File: config.mk
export PLATFORM = ihp-sg13g2
export DESIGN_NAME = fetch_ctrl
export DESIGN_NICKNAME = d
export VERILOG_FILES = /design/src/rtl/fetch_ctrl.sv
export SDC_FILE = /design/constraint.sdc
export NUM_CORES = 1
export LEC_CHECK = 0
export ABC_CLOCK_PERIOD_IN_PS = 2500
export BUFFER_PORTS_ARGS = -buffer_cell sg13g2_buf_2
export CELL_PAD_IN_SITES_DETAIL_PLACEMENT = 1
export CELL_PAD_IN_SITES_GLOBAL_PLACEMENT = 1
export CORE_MARGIN = 35
export CORE_UTILIZATION = 33
export CTS_CLUSTER_DIAMETER = 60
export CTS_CLUSTER_SIZE = 7
export DETAILED_ROUTE_END_ITERATION = 7
export PLACE_DENSITY = 0.78
export REMOVE_ABC_BUFFERS = 1
export SLEW_MARGIN = 20
export SYNTH_ARGS = -nofsm -noshare
export SYNTH_HDL_FRONTEND = slang
export SYNTH_SLANG_ARGS = --single-unit
File: constraint.sdc
create_clock -name clk -period 2.5 [get_ports clk]
set_input_delay 0.125 -clock clk [delete_from_list [all_inputs] [get_ports clk]]
set_output_delay 0.125 -clock clk [all_outputs]
set_load 0.02 [all_outputs]
File: src/rtl/fetch_ctrl.sv
// fetch_ctrl: instruction-fetch controller sitting between the PC register,
// the instruction memory and decode.
//
// One memory read per PC value with a single request outstanding. Fetched
// instructions are presented to decode through a one-entry output register.
// A redirect from EX overrides everything: it steers the PC register to the
// word-aligned target, kills the output entry, and marks any request still
// in flight so that its response is thrown away.
//
// Optional feature: define FETCH_CTRL_PERF_EN to add the perf_fetch_cnt and
// perf_stall_cnt counter ports. Without it the block has no counters and
// behaves identically otherwise.
//
// state | meaning
// ------+-------------------------------------------------------------
// IDLE  | just out of reset, no request issued yet
// REQ   | presenting a read for pc (held off while decode is blocked)
// WAIT  | request accepted, waiting for imem_rvalid
//
// drop = 1 means the outstanding response belongs to a redirected-away
// path and must be discarded without advancing the PC.

module fetch_ctrl #(
   parameter logic [31:0] RESET_PC = 32'h00400000,
   parameter logic [31:0] NOP_INST = 32'h00000000
) (
   input  logic        clk,
   input  logic        rst,
   input  logic [31:0] pc,
   input  logic        redirect_valid,
   input  logic [31:0] redirect_pc,
   input  logic        decode_stall,
   output logic        imem_req,
   output logic [31:0] imem_addr,
   input  logic        imem_ready,
   input  logic        imem_rvalid,
   input  logic [31:0] imem_rdata,
   output logic [31:0] pc_next,
   output logic        pc_stall,
   output logic        if_valid,
   output logic [31:0] if_pc,
   output logic [31:0] if_inst
`ifdef FETCH_CTRL_PERF_EN
   ,
   output logic [31:0] perf_fetch_cnt,
   output logic [31:0] perf_stall_cnt
`endif
);

   typedef enum logic [1:0] {
      S_IDLE = 2'd0,
      S_REQ  = 2'd1,
      S_WAIT = 2'd2
   } state_t;

   state_t state_q;
   state_t state_d;
   logic   drop_q;
   logic   drop_d;

   logic   req_acc;
   logic   rsp_hit;
   logic   rsp_load;
   logic   in_flight;

   // Redirect targets are word aligned; the two low bits are ignored.
   logic   redirect_lsb_unused;
   assign redirect_lsb_unused = ^redirect_pc[1:0];

   // Handshake qualifiers shared by the next-state and output logic.
   always_comb begin
      req_acc   = imem_req && imem_ready;
      rsp_hit   = (state_q == S_WAIT) && imem_rvalid;
      rsp_load  = rsp_hit && !drop_q && !redirect_valid;
      in_flight = req_acc || ((state_q == S_WAIT) && !imem_rvalid);
   end

   // State register and drop flag.
   always_ff @(posedge clk or posedge rst) begin
      if (rst) begin
         state_q <= S_IDLE;
         drop_q  <= 1'b0;
      end else begin
         state_q <= state_d;
         drop_q  <= drop_d;
      end
   end

   // Next-state logic; a redirect overrides the normal transitions and
   // keeps waiting only if a request is still owed a response.
   always_comb begin
      state_d = state_q;
      drop_d  = drop_q;
      if (redirect_valid) begin
         state_d = in_flight ? S_WAIT : S_REQ;
         drop_d  = in_flight;
      end else begin
         case (state_q)
            S_IDLE: state_d = S_REQ;
            S_REQ: begin
               if (req_acc) state_d = S_WAIT;
            end
            S_WAIT: begin
               if (imem_rvalid) begin
                  state_d = S_REQ;
                  drop_d  = 1'b0;
               end
            end
            default: begin
               state_d = S_IDLE;
               drop_d  = 1'b0;
            end
         endcase
      end
   end

   // Combinational memory request and PC-register control.
   always_comb begin
      imem_addr = pc;
      imem_req  = (state_q == S_REQ) && !(if_valid && decode_stall);
      pc_stall  = 1'b1;
      pc_next   = pc;
      if (redirect_valid) begin
         pc_stall = 1'b0;
         pc_next  = {redirect_pc[31:2], 2'b00};
      end else if (rsp_load) begin
         pc_stall = 1'b0;
         pc_next  = pc + 32'd4;
      end
   end

   // Output register to decode: load on a live response, otherwise drain
   // when decode takes the entry; an empty entry always shows NOP_INST.
   always_ff @(posedge clk or posedge rst) begin
      if (rst) begin
         if_valid <= 1'b0;
         if_pc    <= RESET_PC;
         if_inst  <= NOP_INST;
      end else if (redirect_valid) begin
         if_valid <= 1'b0;
         if_inst  <= NOP_INST;
      end else if (rsp_load) begin
         if_valid <= 1'b1;
         if_pc    <= pc;
         if_inst  <= imem_rdata;
      end else if (!decode_stall) begin
         if_valid <= 1'b0;
         if_inst  <= NOP_INST;
      end
   end

`ifdef FETCH_CTRL_PERF_EN
   // Counters: delivered instructions and REQ cycles blocked by decode.
   always_ff @(posedge clk or posedge rst) begin
      if (rst) begin
         perf_fetch_cnt <= 32'd0;
         perf_stall_cnt <= 32'd0;
      end else begin
         if (rsp_load) perf_fetch_cnt <= perf_fetch_cnt + 32'd1;
         if ((state_q == S_REQ) && !imem_req) perf_stall_cnt <= perf_stall_cnt + 32'd1;
      end
   end
`endif

endmodule

=== Word level (Yosys, flattened, before mapping) ===
Cells that the tools add are included.

* Register bits: 68
* Input bits: 102
* Output and inout port bits: 131

* Add/subtract/negate cells: 1
* Equality and inequality tests: 6
* Mux-type cells: 18
* Bitwise logic cells: 1
* Reductions and logical operators: 17

{| class="wikitable"
|+ Operators by type and width
! cell !! count
|-
| $mux 32 || 5
|-
| $add 32x3->32 const B || 1
|-
| $mux 2 || 4
|-
| $logic_and 1x1->1 || 7
|-
| $mux 1 || 7
|-
| $ne 3x3->1 const B || 2
|-
| $pmux 2 s3 || 1
|-
| $reduce_and 2->1 || 3
|-
| $logic_not 1->1 || 4
|-
| $ne 3x2->1 const B || 1
|-
| $eq 2x1->1 const B || 1
|-
| $eq 2x2->1 const B || 1
|-
| $logic_not 2->1 || 1
|-
| $ne 2x1->1 const B || 1
|-
| $pmux 1 s2 || 1
|-
| $reduce_or 2->1 || 1
|-
| $logic_or 1x1->1 || 1
|-
| $not 1->1 || 1
|}

=== Depth between registers and ports, before layout ===
Gate-level depths: netlist of the first run.

* Word-level depth: 7
* Mapped depth: 8
* Gate-level depth less buffers: 5

=== Worst setup path before layout of the first run ===
Ideal clock, no wire load.

* Path type: register to output
* From: register state_q[0]
* To: output port pc_next[12]
* Arrival: 1.155 ns
* Setup slack: 1.220 ns
* Stages on the path, launching flop included: 8
* Cell sequence: dfrbpq_1 -> nand2b_2 -> or4_1 -> buf_8 -> buf_8 -> nor4_1 -> xnor2_1 -> o21ai_1

* Word-level cells in the longest chain between the ends: 6

{| class="wikitable"
|+ RTL lines
! what !! line !! source
|-
| start, declared || 56 || <nowiki>state_t state_q;</nowiki>
|-
| start signal, assigned || 84 || <nowiki>state_q <= state_d;</nowiki>
|-
| $eq 2x2->1 || 73 || <nowiki>rsp_hit = (state_q == S_WAIT) && imem_rvalid;</nowiki>
|-
| $logic_and 1x1->1 || 73 ||
|-
| $logic_and 1x1->1 (2 in series) || 74 || <nowiki>rsp_load = rsp_hit && !drop_q && !redirect_valid;</nowiki>
|-
| $mux 32 || 126 || <nowiki>end else if (rsp_load) begin</nowiki>
|-
| $mux 32 || 123 || <nowiki>if (redirect_valid) begin</nowiki>
|-
| end, declared || 38 || <nowiki>output logic [31:0] pc_next,</nowiki>
|}

Every way passes these cells.

=== Worst setup path in the final report of the first run ===
* From: register state_q[0]
* To: output port pc_next[20]

The elaborated chain is that of the path after synthesis.

==> impl_metrics.json, run 1 <==
{
  "status": "finished with violations",
  "violations": "max-fanout violations",
  "avgSynthCellArea_um2": 17.0,
  "cp_max_fo": 7,
  "root_buffer": "buf_8",
  "finClkSkew_ns": 0.00400,
  "synth_area_um2": 6790,
  "design_area_um2": 9550,
  "ios": 233,
  "initial_core_util_pct": 33.9,
  "drv_fanout": 1,
  "hpwl_um": 20800,
  "cellLeakagePower_nw": 655,
  "synthTopCellsByArea": "dfrbpq_1 49%, mux2_1 8.6%, a22oi_1 5.3%, buf_1 4.8%, o21ai_1 4.3%",
  "yosys_warnings": 1,
  "maxSlewHeadroom_pct": 75.5,
  "maxSlewViolCount": 0,
  "antenna_found_initial": 0,
  "critical_path.slowest_cell": "or4_1",
  "yosys.area.top_type": "dfrbpq_1",
  "power_mw": 4.28,
  "coreArea_um2": 20000,
  "reg2reg_setup_slack_ns": 0.95,
  "row_count": 37,
  "syn_inst": 400,
  "finalNonFillerCells": 648,
  "postPlaceCellArea_um2": 8710,
  "fmax_ghz": 0.538,
  "startpoint_type": "flip-flop",
  "final_cell_mix": "234 x buf_2, 68 x dfrbpq_1, 55 x inv_1",
  "drt_pass1_iterations": 4,
  "crit_path_max_incr_delay_ns": 0.33,
  "grtUsageTotal_pct": 6.82,
  "routed_via_density": 5.48,
  "drive_above_1_share_pct": 41.0,
  "path_buf_inv": 2,
  "n_tap_cell": 0,
  "drt_iter0_drc": 144,
  "nFillCells": 1403,
  "path_clk_slew_ns": 0.03,
  "synth.distinct_cells": 32,
  "cp-end-kind": "output pin",
  "crit_type": "reg2out",
  "die_h_um": 213,
  "hold_class": "in2reg",
  "hold_slack_ns": 0.0275,
  "numClockSinks": 68,
  "drt_wl_total_um": 24000,
  "final_common_cell": "buf_2",
  "synth_seq_area_share_pct": 49.1,
  "grt_pass1_vias": 3913,
  "routabilityCongestion": 0.622,
  "max_cap_violations": 0,
  "cts_tree": "done",
  "clk-insertion-delay-late_ns": 0.29,
  "ctsHtreeMaxLevel": 4,
  "crit_path_cell_trace": "nand2b_2 -> or4_1 -> buf_1 -> nor4_1 -> xor2_1 -> mux2_1 -> buf_2",
  "worst_pin_slew_ns": 0.615,
  "numCtsBuffers": 17,
  "wl_per_cell_um": 37.0,
  "die_area_um2": 45500,
  "layout-area-overhead-vs-synth_pct": 40.8,
  "final_hold_viol_count": 0,
  "drc_errors": 0,
  "antennaDiodeCount": 0,
  "final_nets": 740,
  "dr_total_vias": 3554,
  "period_needed_ns": 1.86,
  "ir_drop_v": 0.0131,
  "setup_violations": 0,
  "cp.arrival_ns": 1.73,
  "fin_crit_sh_pct": 74.3,
  "grt_start_max_net_pins": 17,
  "rsz0062_at_grt": "false",
  "ys_ff_latch": 68,
  "dp_cells": 617,
  "grt_pass1_wl_um": 33000,
  "cts.path.max_buffers": 2,
  "grt_overflow": 0,
  "power_density_nw_per_um2": 448,
  "fin_util_pct": 47.8,
  "critical_path.top_delay_family": "simple AND/OR/NAND/NOR gates",
  "required_ns": 2.38,
  "ant_nets": 0,
  "die_w_um": 213,
  "io_buffers": 230,
  "synth_top_area_share_pct": 49.1
}
[worst reg2reg max path, delay by kind of cell (launching register included)]
family | cells | stage delay, ns
simple gates | 2 | 0.56
buf+inv | 2 | 0.47
flops | 1 | 0.21
mux | 1 | 0.20
[kinds of logic (layout without fill, tap and decap cells)]
| kind of cell | after synthesis | after routing | synth area share (%) |
|---|---|---|---|
| flip-flops | 68 | 68 | 49.1 |
| AND/OR/NAND/NOR | 105 | 105 | 15.8 |
| multiplexers | 33 | 33 | 8.85 |
| buffers and inverters | 99 | 347 | 10.6 |
| AO/OA/AOI/OAI | 69 | 69 | 10.1 |
| XOR/XNOR | 26 | 26 | 5.56 |
[routing by layer]
metal	routed length, um	up-vias	track usage [%]
Metal1	-	1871	-
Metal3	11900	28	12.3
Metal2	11900	1655	15.2
Metal4	169	0	0.0861
Metal5	0	-	0
[where the power goes]
group	switching, mW	internal [mW]
Sequential	0.0995	1.88
Combinational	0.528	0.399
Clock	0.398	0.970
Total	1.03	3.25
[area by class of cell]
type | count | area (um^2) | area share (%)
clock inverter | 12 | 65.3 | 0.684
timing repair buffer | 274 | 2430 | 25.4
sequential | 68 | 3330 | 34.9
inverter | 44 | 241 | 2.53
multi-input combinational | 233 | 2740 | 28.6
clock buffer | 17 | 749 | 7.84
[metrics by stage]
step	setup WS, ns	TNS, ns
after floorplan	-0.891	-51.19
after global placement	0.769	0
after CTS	0.605	0
after global routing	0.495	0
after detailed placement	0.752	0
final	0.642	0
[flip-flops by register name, indices dropped and copies added (netlist names)]
name and flops:
if_valid 1, drop_q 1, if_inst 32, if_pc 32, state_q 2
[path summary, 6_finish.rpt]
path	from	endpoint	depth (start not counted)
min in group asynchronous	rst	if_inst[30]	2
worst min register to register	if_inst[14]	if_inst[14]	2
max in group asynchronous	rst	if_inst[5]	5
worst max register to register	state_q[0]	if_pc[1]	5
worst max-delay path	state_q[0]	pc_next[20]	7
worst min-delay path	imem_rdata[14]	if_inst[14]	3
[synth_stat cells, drive strengths merged]
cell         count
nand3b           1
nand3           11
dfrbpq          68
inv             44
nor2b            7
nor2             6
dlygate4sd2      1
o21ai           32
or3              1
a22oi           33
mux2            33
nand2           38
a21oi            4
buf             53
xor2             9
xnor2           17
or2              3
dlygate4sd1      1
or4              5
nor3             7
and2             1
nand2b           5
nand4            7
nor4            13
[what timing repair did]
| action | 4_1_cts | 5_1_grt |
|---|---|---|
| endpoints found under the hold margin | 1 | 1 |
| setup endpoints to repair | 0 | 0 |
| setup buffers | 0 | 0 |
| hold buffers | 1 | 1 |
| resized for setup | 0 | 0 |
(Power assumes the default switching activity.)
==> run 2: changes to the inputs <==
Settings changed: ABC_AREA from default to 1, ABC_CLOCK_PERIOD_IN_PS 2500 to 1700, CORE_UTILIZATION 33 to 30.
Clock period 2.5 ns to 1.7 ns, I/O delays scaled along.
==> run 2 against run 1 <==
- wire length grew 15%
- clock-buffer cell count is the same
- utilization grew 1.6 points
- clock power grew 49%
- global-route usage grew 0.67 points
- area after synthesis shrank 2.6%
- the run ends with max-fanout violations, negative setup slack unresolved
- die area grew 4.8%
- critical endpoint is now pc_next[30]
- critical path depth grew 12
==> impl_metrics.json, run 2 <==
{
  "finalSetupTns_ns": -13.12,
  "routabilityCongestion": 0.594,
  "finClkSkew_ns": 0.0114,
  "yosys_warnings": 1,
  "max_cap_violations": 0,
  "final_cell_mix": "240 x buf_2, 104 x inv_1, 98 x nand2_1",
  "cts.path.max_buffers": 2,
  "wl_per_cell_um": 33.5,
  "power_mw": 6.30,
  "crit_path_cell_trace": "inv_4 -> nor2_2 -> nand3_1 -> nor3_2 -> nand4_1 -> nor3_2 -> nand4_1 -> buf_2 -> nor3_2 -> nand4_1 -> buf_2 -> nor3_2 -> nand4_1 -> nor3_2 -> nand2_2 -> buf_1 -> nand3_1 -> o21ai_1 -> buf_2",
  "status": "finished with violations",
  "hold_depth": 3,
  "cp_max_fo": 3,
  "grt_pass1_wl_um": 39100,
  "p_comb_share_pct": 21.9,
  "violations": "max-fanout violations, negative setup slack",
  "layout_setup_ws_ns": -0.873,
  "drt_wl_total_um": 27600,
  "io_buffers": 230,
  "yosys-top-cells-count": "106 x nand2_1, 97 x inv_1, 88 x o21ai_1",
  "numClockSinks": 68,
  "multi_input_area_um2": 2400,
  "hold_end": "state_q[1]",
  "startpoint_type": "flip-flop",
  "period_needed_ns": 2.57,
  "rr_endpoint": "if_pc[13]",
  "fin_util_pct": 49.4,
  "syn_inst": 490,
  "hold_class": "in2reg",
  "r2r_start": "drop_q",
  "drv_fanout": 1,
  "top_regs": "if_inst (32), if_pc (32), state_q (2)",
  "nFillCells": 1559,
  "die_w_um": 218,
  "row_count": 38,
  "routed_via_density": 5.25,
  "synth_area_um2": 6610,
  "drc_errors": 0,
  "hold_slack_ns": 0.0149,
  "cp-end-kind": "output pin",
  "drt_iter0_drc": 174,
  "ant_nets": 0,
  "power_density_nw_per_um2": 599,
  "coreArea_um2": 21300,
  "p_clk_share_pct": 32.4,
  "synth_top_area_share_pct": 50.4,
  "sw_frac_of_total_pct": 25.2,
  "ys_ff_latch": 68,
  "p_int_mw": 4.71,
  "critical_path.slowest_cell": "dfrbpq_2",
  "numCtsBuffers": 17,
  "maxSlewViolCount": 0,
  "synth_flop_cell": "dfrbpq_1",
  "path_clk_slew_ns": 0.03,
  "crit_type": "reg2out",
  "ctsHtreeMaxLevel": 4,
  "grt_pass1_vias": 4712,
  "avgSynthCellArea_um2": 13.5,
  "rsz0062_at_grt": "true",
  "clk-insertion-delay-late_ns": 0.30,
  "synth.distinct_cells": 21,
  "worstRegToRegCells": 11,
  "crit_path_max_incr_delay_ns": 0.19,
  "initial_core_util_pct": 31.0,
  "ir_drop_v": 0.00641,
  "min_from": "imem_ready",
  "seq_power_share_pct": 45.7,
  "n_tap_cell": 0,
  "drive_above_1_share_pct": 35.1,
  "grtUsageTotal_pct": 7.49,
  "synth.most_common_cell": "nand2_1",
  "grt_start_max_net_pins": 17,
  "yosys.area.top_type": "dfrbpq_1",
  "hpwl_um": 22200,
  "register_area_um2": 3330,
  "cts_tree": "done",
  "die_area_um2": 47700,
  "cp_common_cell": "nor3_2",
  "grt_overflow": 0,
  "fin_crit_sh_pct": 151,
  "synthTopCellsByArea": "dfrbpq_1 50%, o21ai_1 12%, nand2_1 12%, inv_1 8.0%, buf_1 5.5%",
  "synth_seq_area_share_pct": 50.4,
  "setup_violations": 23,
  "final_common_cell": "buf_2",
  "worst_pin_slew_ns": 0.243,
  "cellLeakagePower_nw": 666,
  "p_sw_mw": 1.59,
  "drt_pass1_iterations": 4,
  "fmax_ghz": 0.389,
  "final_nets": 916,
  "root_buffer": "buf_8",
  "layout-area-overhead-vs-synth_pct": 59.0,
  "dr_total_vias": 4326,
  "die_h_um": 218,
  "ios": 233,
  "antennaDiodeCount": 0,
  "required_ns": 1.62,
  "reg2reg_setup_slack_ns": 0.17,
  "antenna_found_initial": 0,
  "maxSlewHeadroom_pct": 90.3,
  "final_hold_viol_count": 0,
  "cp.arrival_ns": 2.49
}
## run 2: cell count changes after synthesis, sizes merged, moves of 5 or more
cell	delta
o21ai	+56
nand3	+10
nand2	+68
nor4	-13
inv	+54
mux2	-31
nor2	+14
xnor2	-13
xor2	-9
nor2b	-6
or4	-5
a21oi	+7
a22oi	-33
## run 2: power groups by stage
stage / clock [mW] / sequential, mW / combinational, mW
6_report: 2.04 / 2.88 / 1.38
5_1_grt: 2.16 / 2.91 / 1.51
4_1_cts: 2.08 / 2.88 / 1.39
3_5_place_dp: 0 / 2.89 / 1.33
3_3_place_gp: 0 / 2.88 / 1.30
2_1_floorplan: 0 / 3.08 / 0.374
## run 2: critical path, delay by kind of cell, from the launching register on
kind            cells  cell delay, ns
buf+inv             5            0.45
simple gates       13            1.49
compound gates      1            0.06
flops               1            0.19
## run 2: per-layer routing
| layer | wire length, um | up-vias | part of all wire, % | track usage (%) |
|---|---|---|---|---|
| Metal5 | 0 | - | 0 | 0 |
| Metal2 | 15600 | 2050 | 56 | 19.2 |
| Metal3 | 11700 | 61 | 42 | 11.5 |
| Metal1 | - | 2215 | - | - |
| Metal4 | 328 | 0 | 1.2 | 0 |
## run 2: how the worst max path moves through the flow
stage                        start     endpoint  cells after the start
detailed placement      state_q[1]  pc_next[31]                     18
global placement        state_q[1]  pc_next[30]                     18
CTS                     state_q[1]  pc_next[31]                     19
finish                  state_q[1]  pc_next[30]                     19
global route            state_q[1]  pc_next[31]                     19
floorplan           redirect_valid  pc_next[31]                     15
## run 2: cell type report
cell class                 count  area share [%]
clock buffer                  17            7.13
multi-input combinational    272            22.8
sequential                    68            31.7
timing repair buffer         357            32.5
inverter                      98            5.21
clock inverter                12           0.621
## run 2: timing repair
item / CTS / global route
hold buffers: 36 / 1
gates resized for setup: 21 / 16
setup buffers: 26 / 10
endpoints found under the setup margin: 23 / 34
endpoints found under the hold margin: 36 / 1
pin swaps: 10 / 8
## run 2: stage by stage
stage	setup slack [ns]	cell area (um^2)	cells
final	-0.873	10500	824
after global routing	-1.13	10500	824
after CTS	-0.943	10500	833
after detailed placement	-0.682	8850	742
after global placement	-0.497	8850	742
after floorplan	-1.96	6220	438
## run 2: cell families (layout without fill, tap and decap cells)
kind of cell | after synthesis | after routing | synth area share [%]
AO/OA/AOI/OAI | 102 | 102 | 14.2
XOR/XNOR | 4 | 4 | 0.878
buffers and inverters | 150 | 484 | 14.0
flip-flops | 68 | 68 | 50.4
multiplexers | 2 | 2 | 0.549
AND/OR/NAND/NOR | 164 | 164 | 20.0
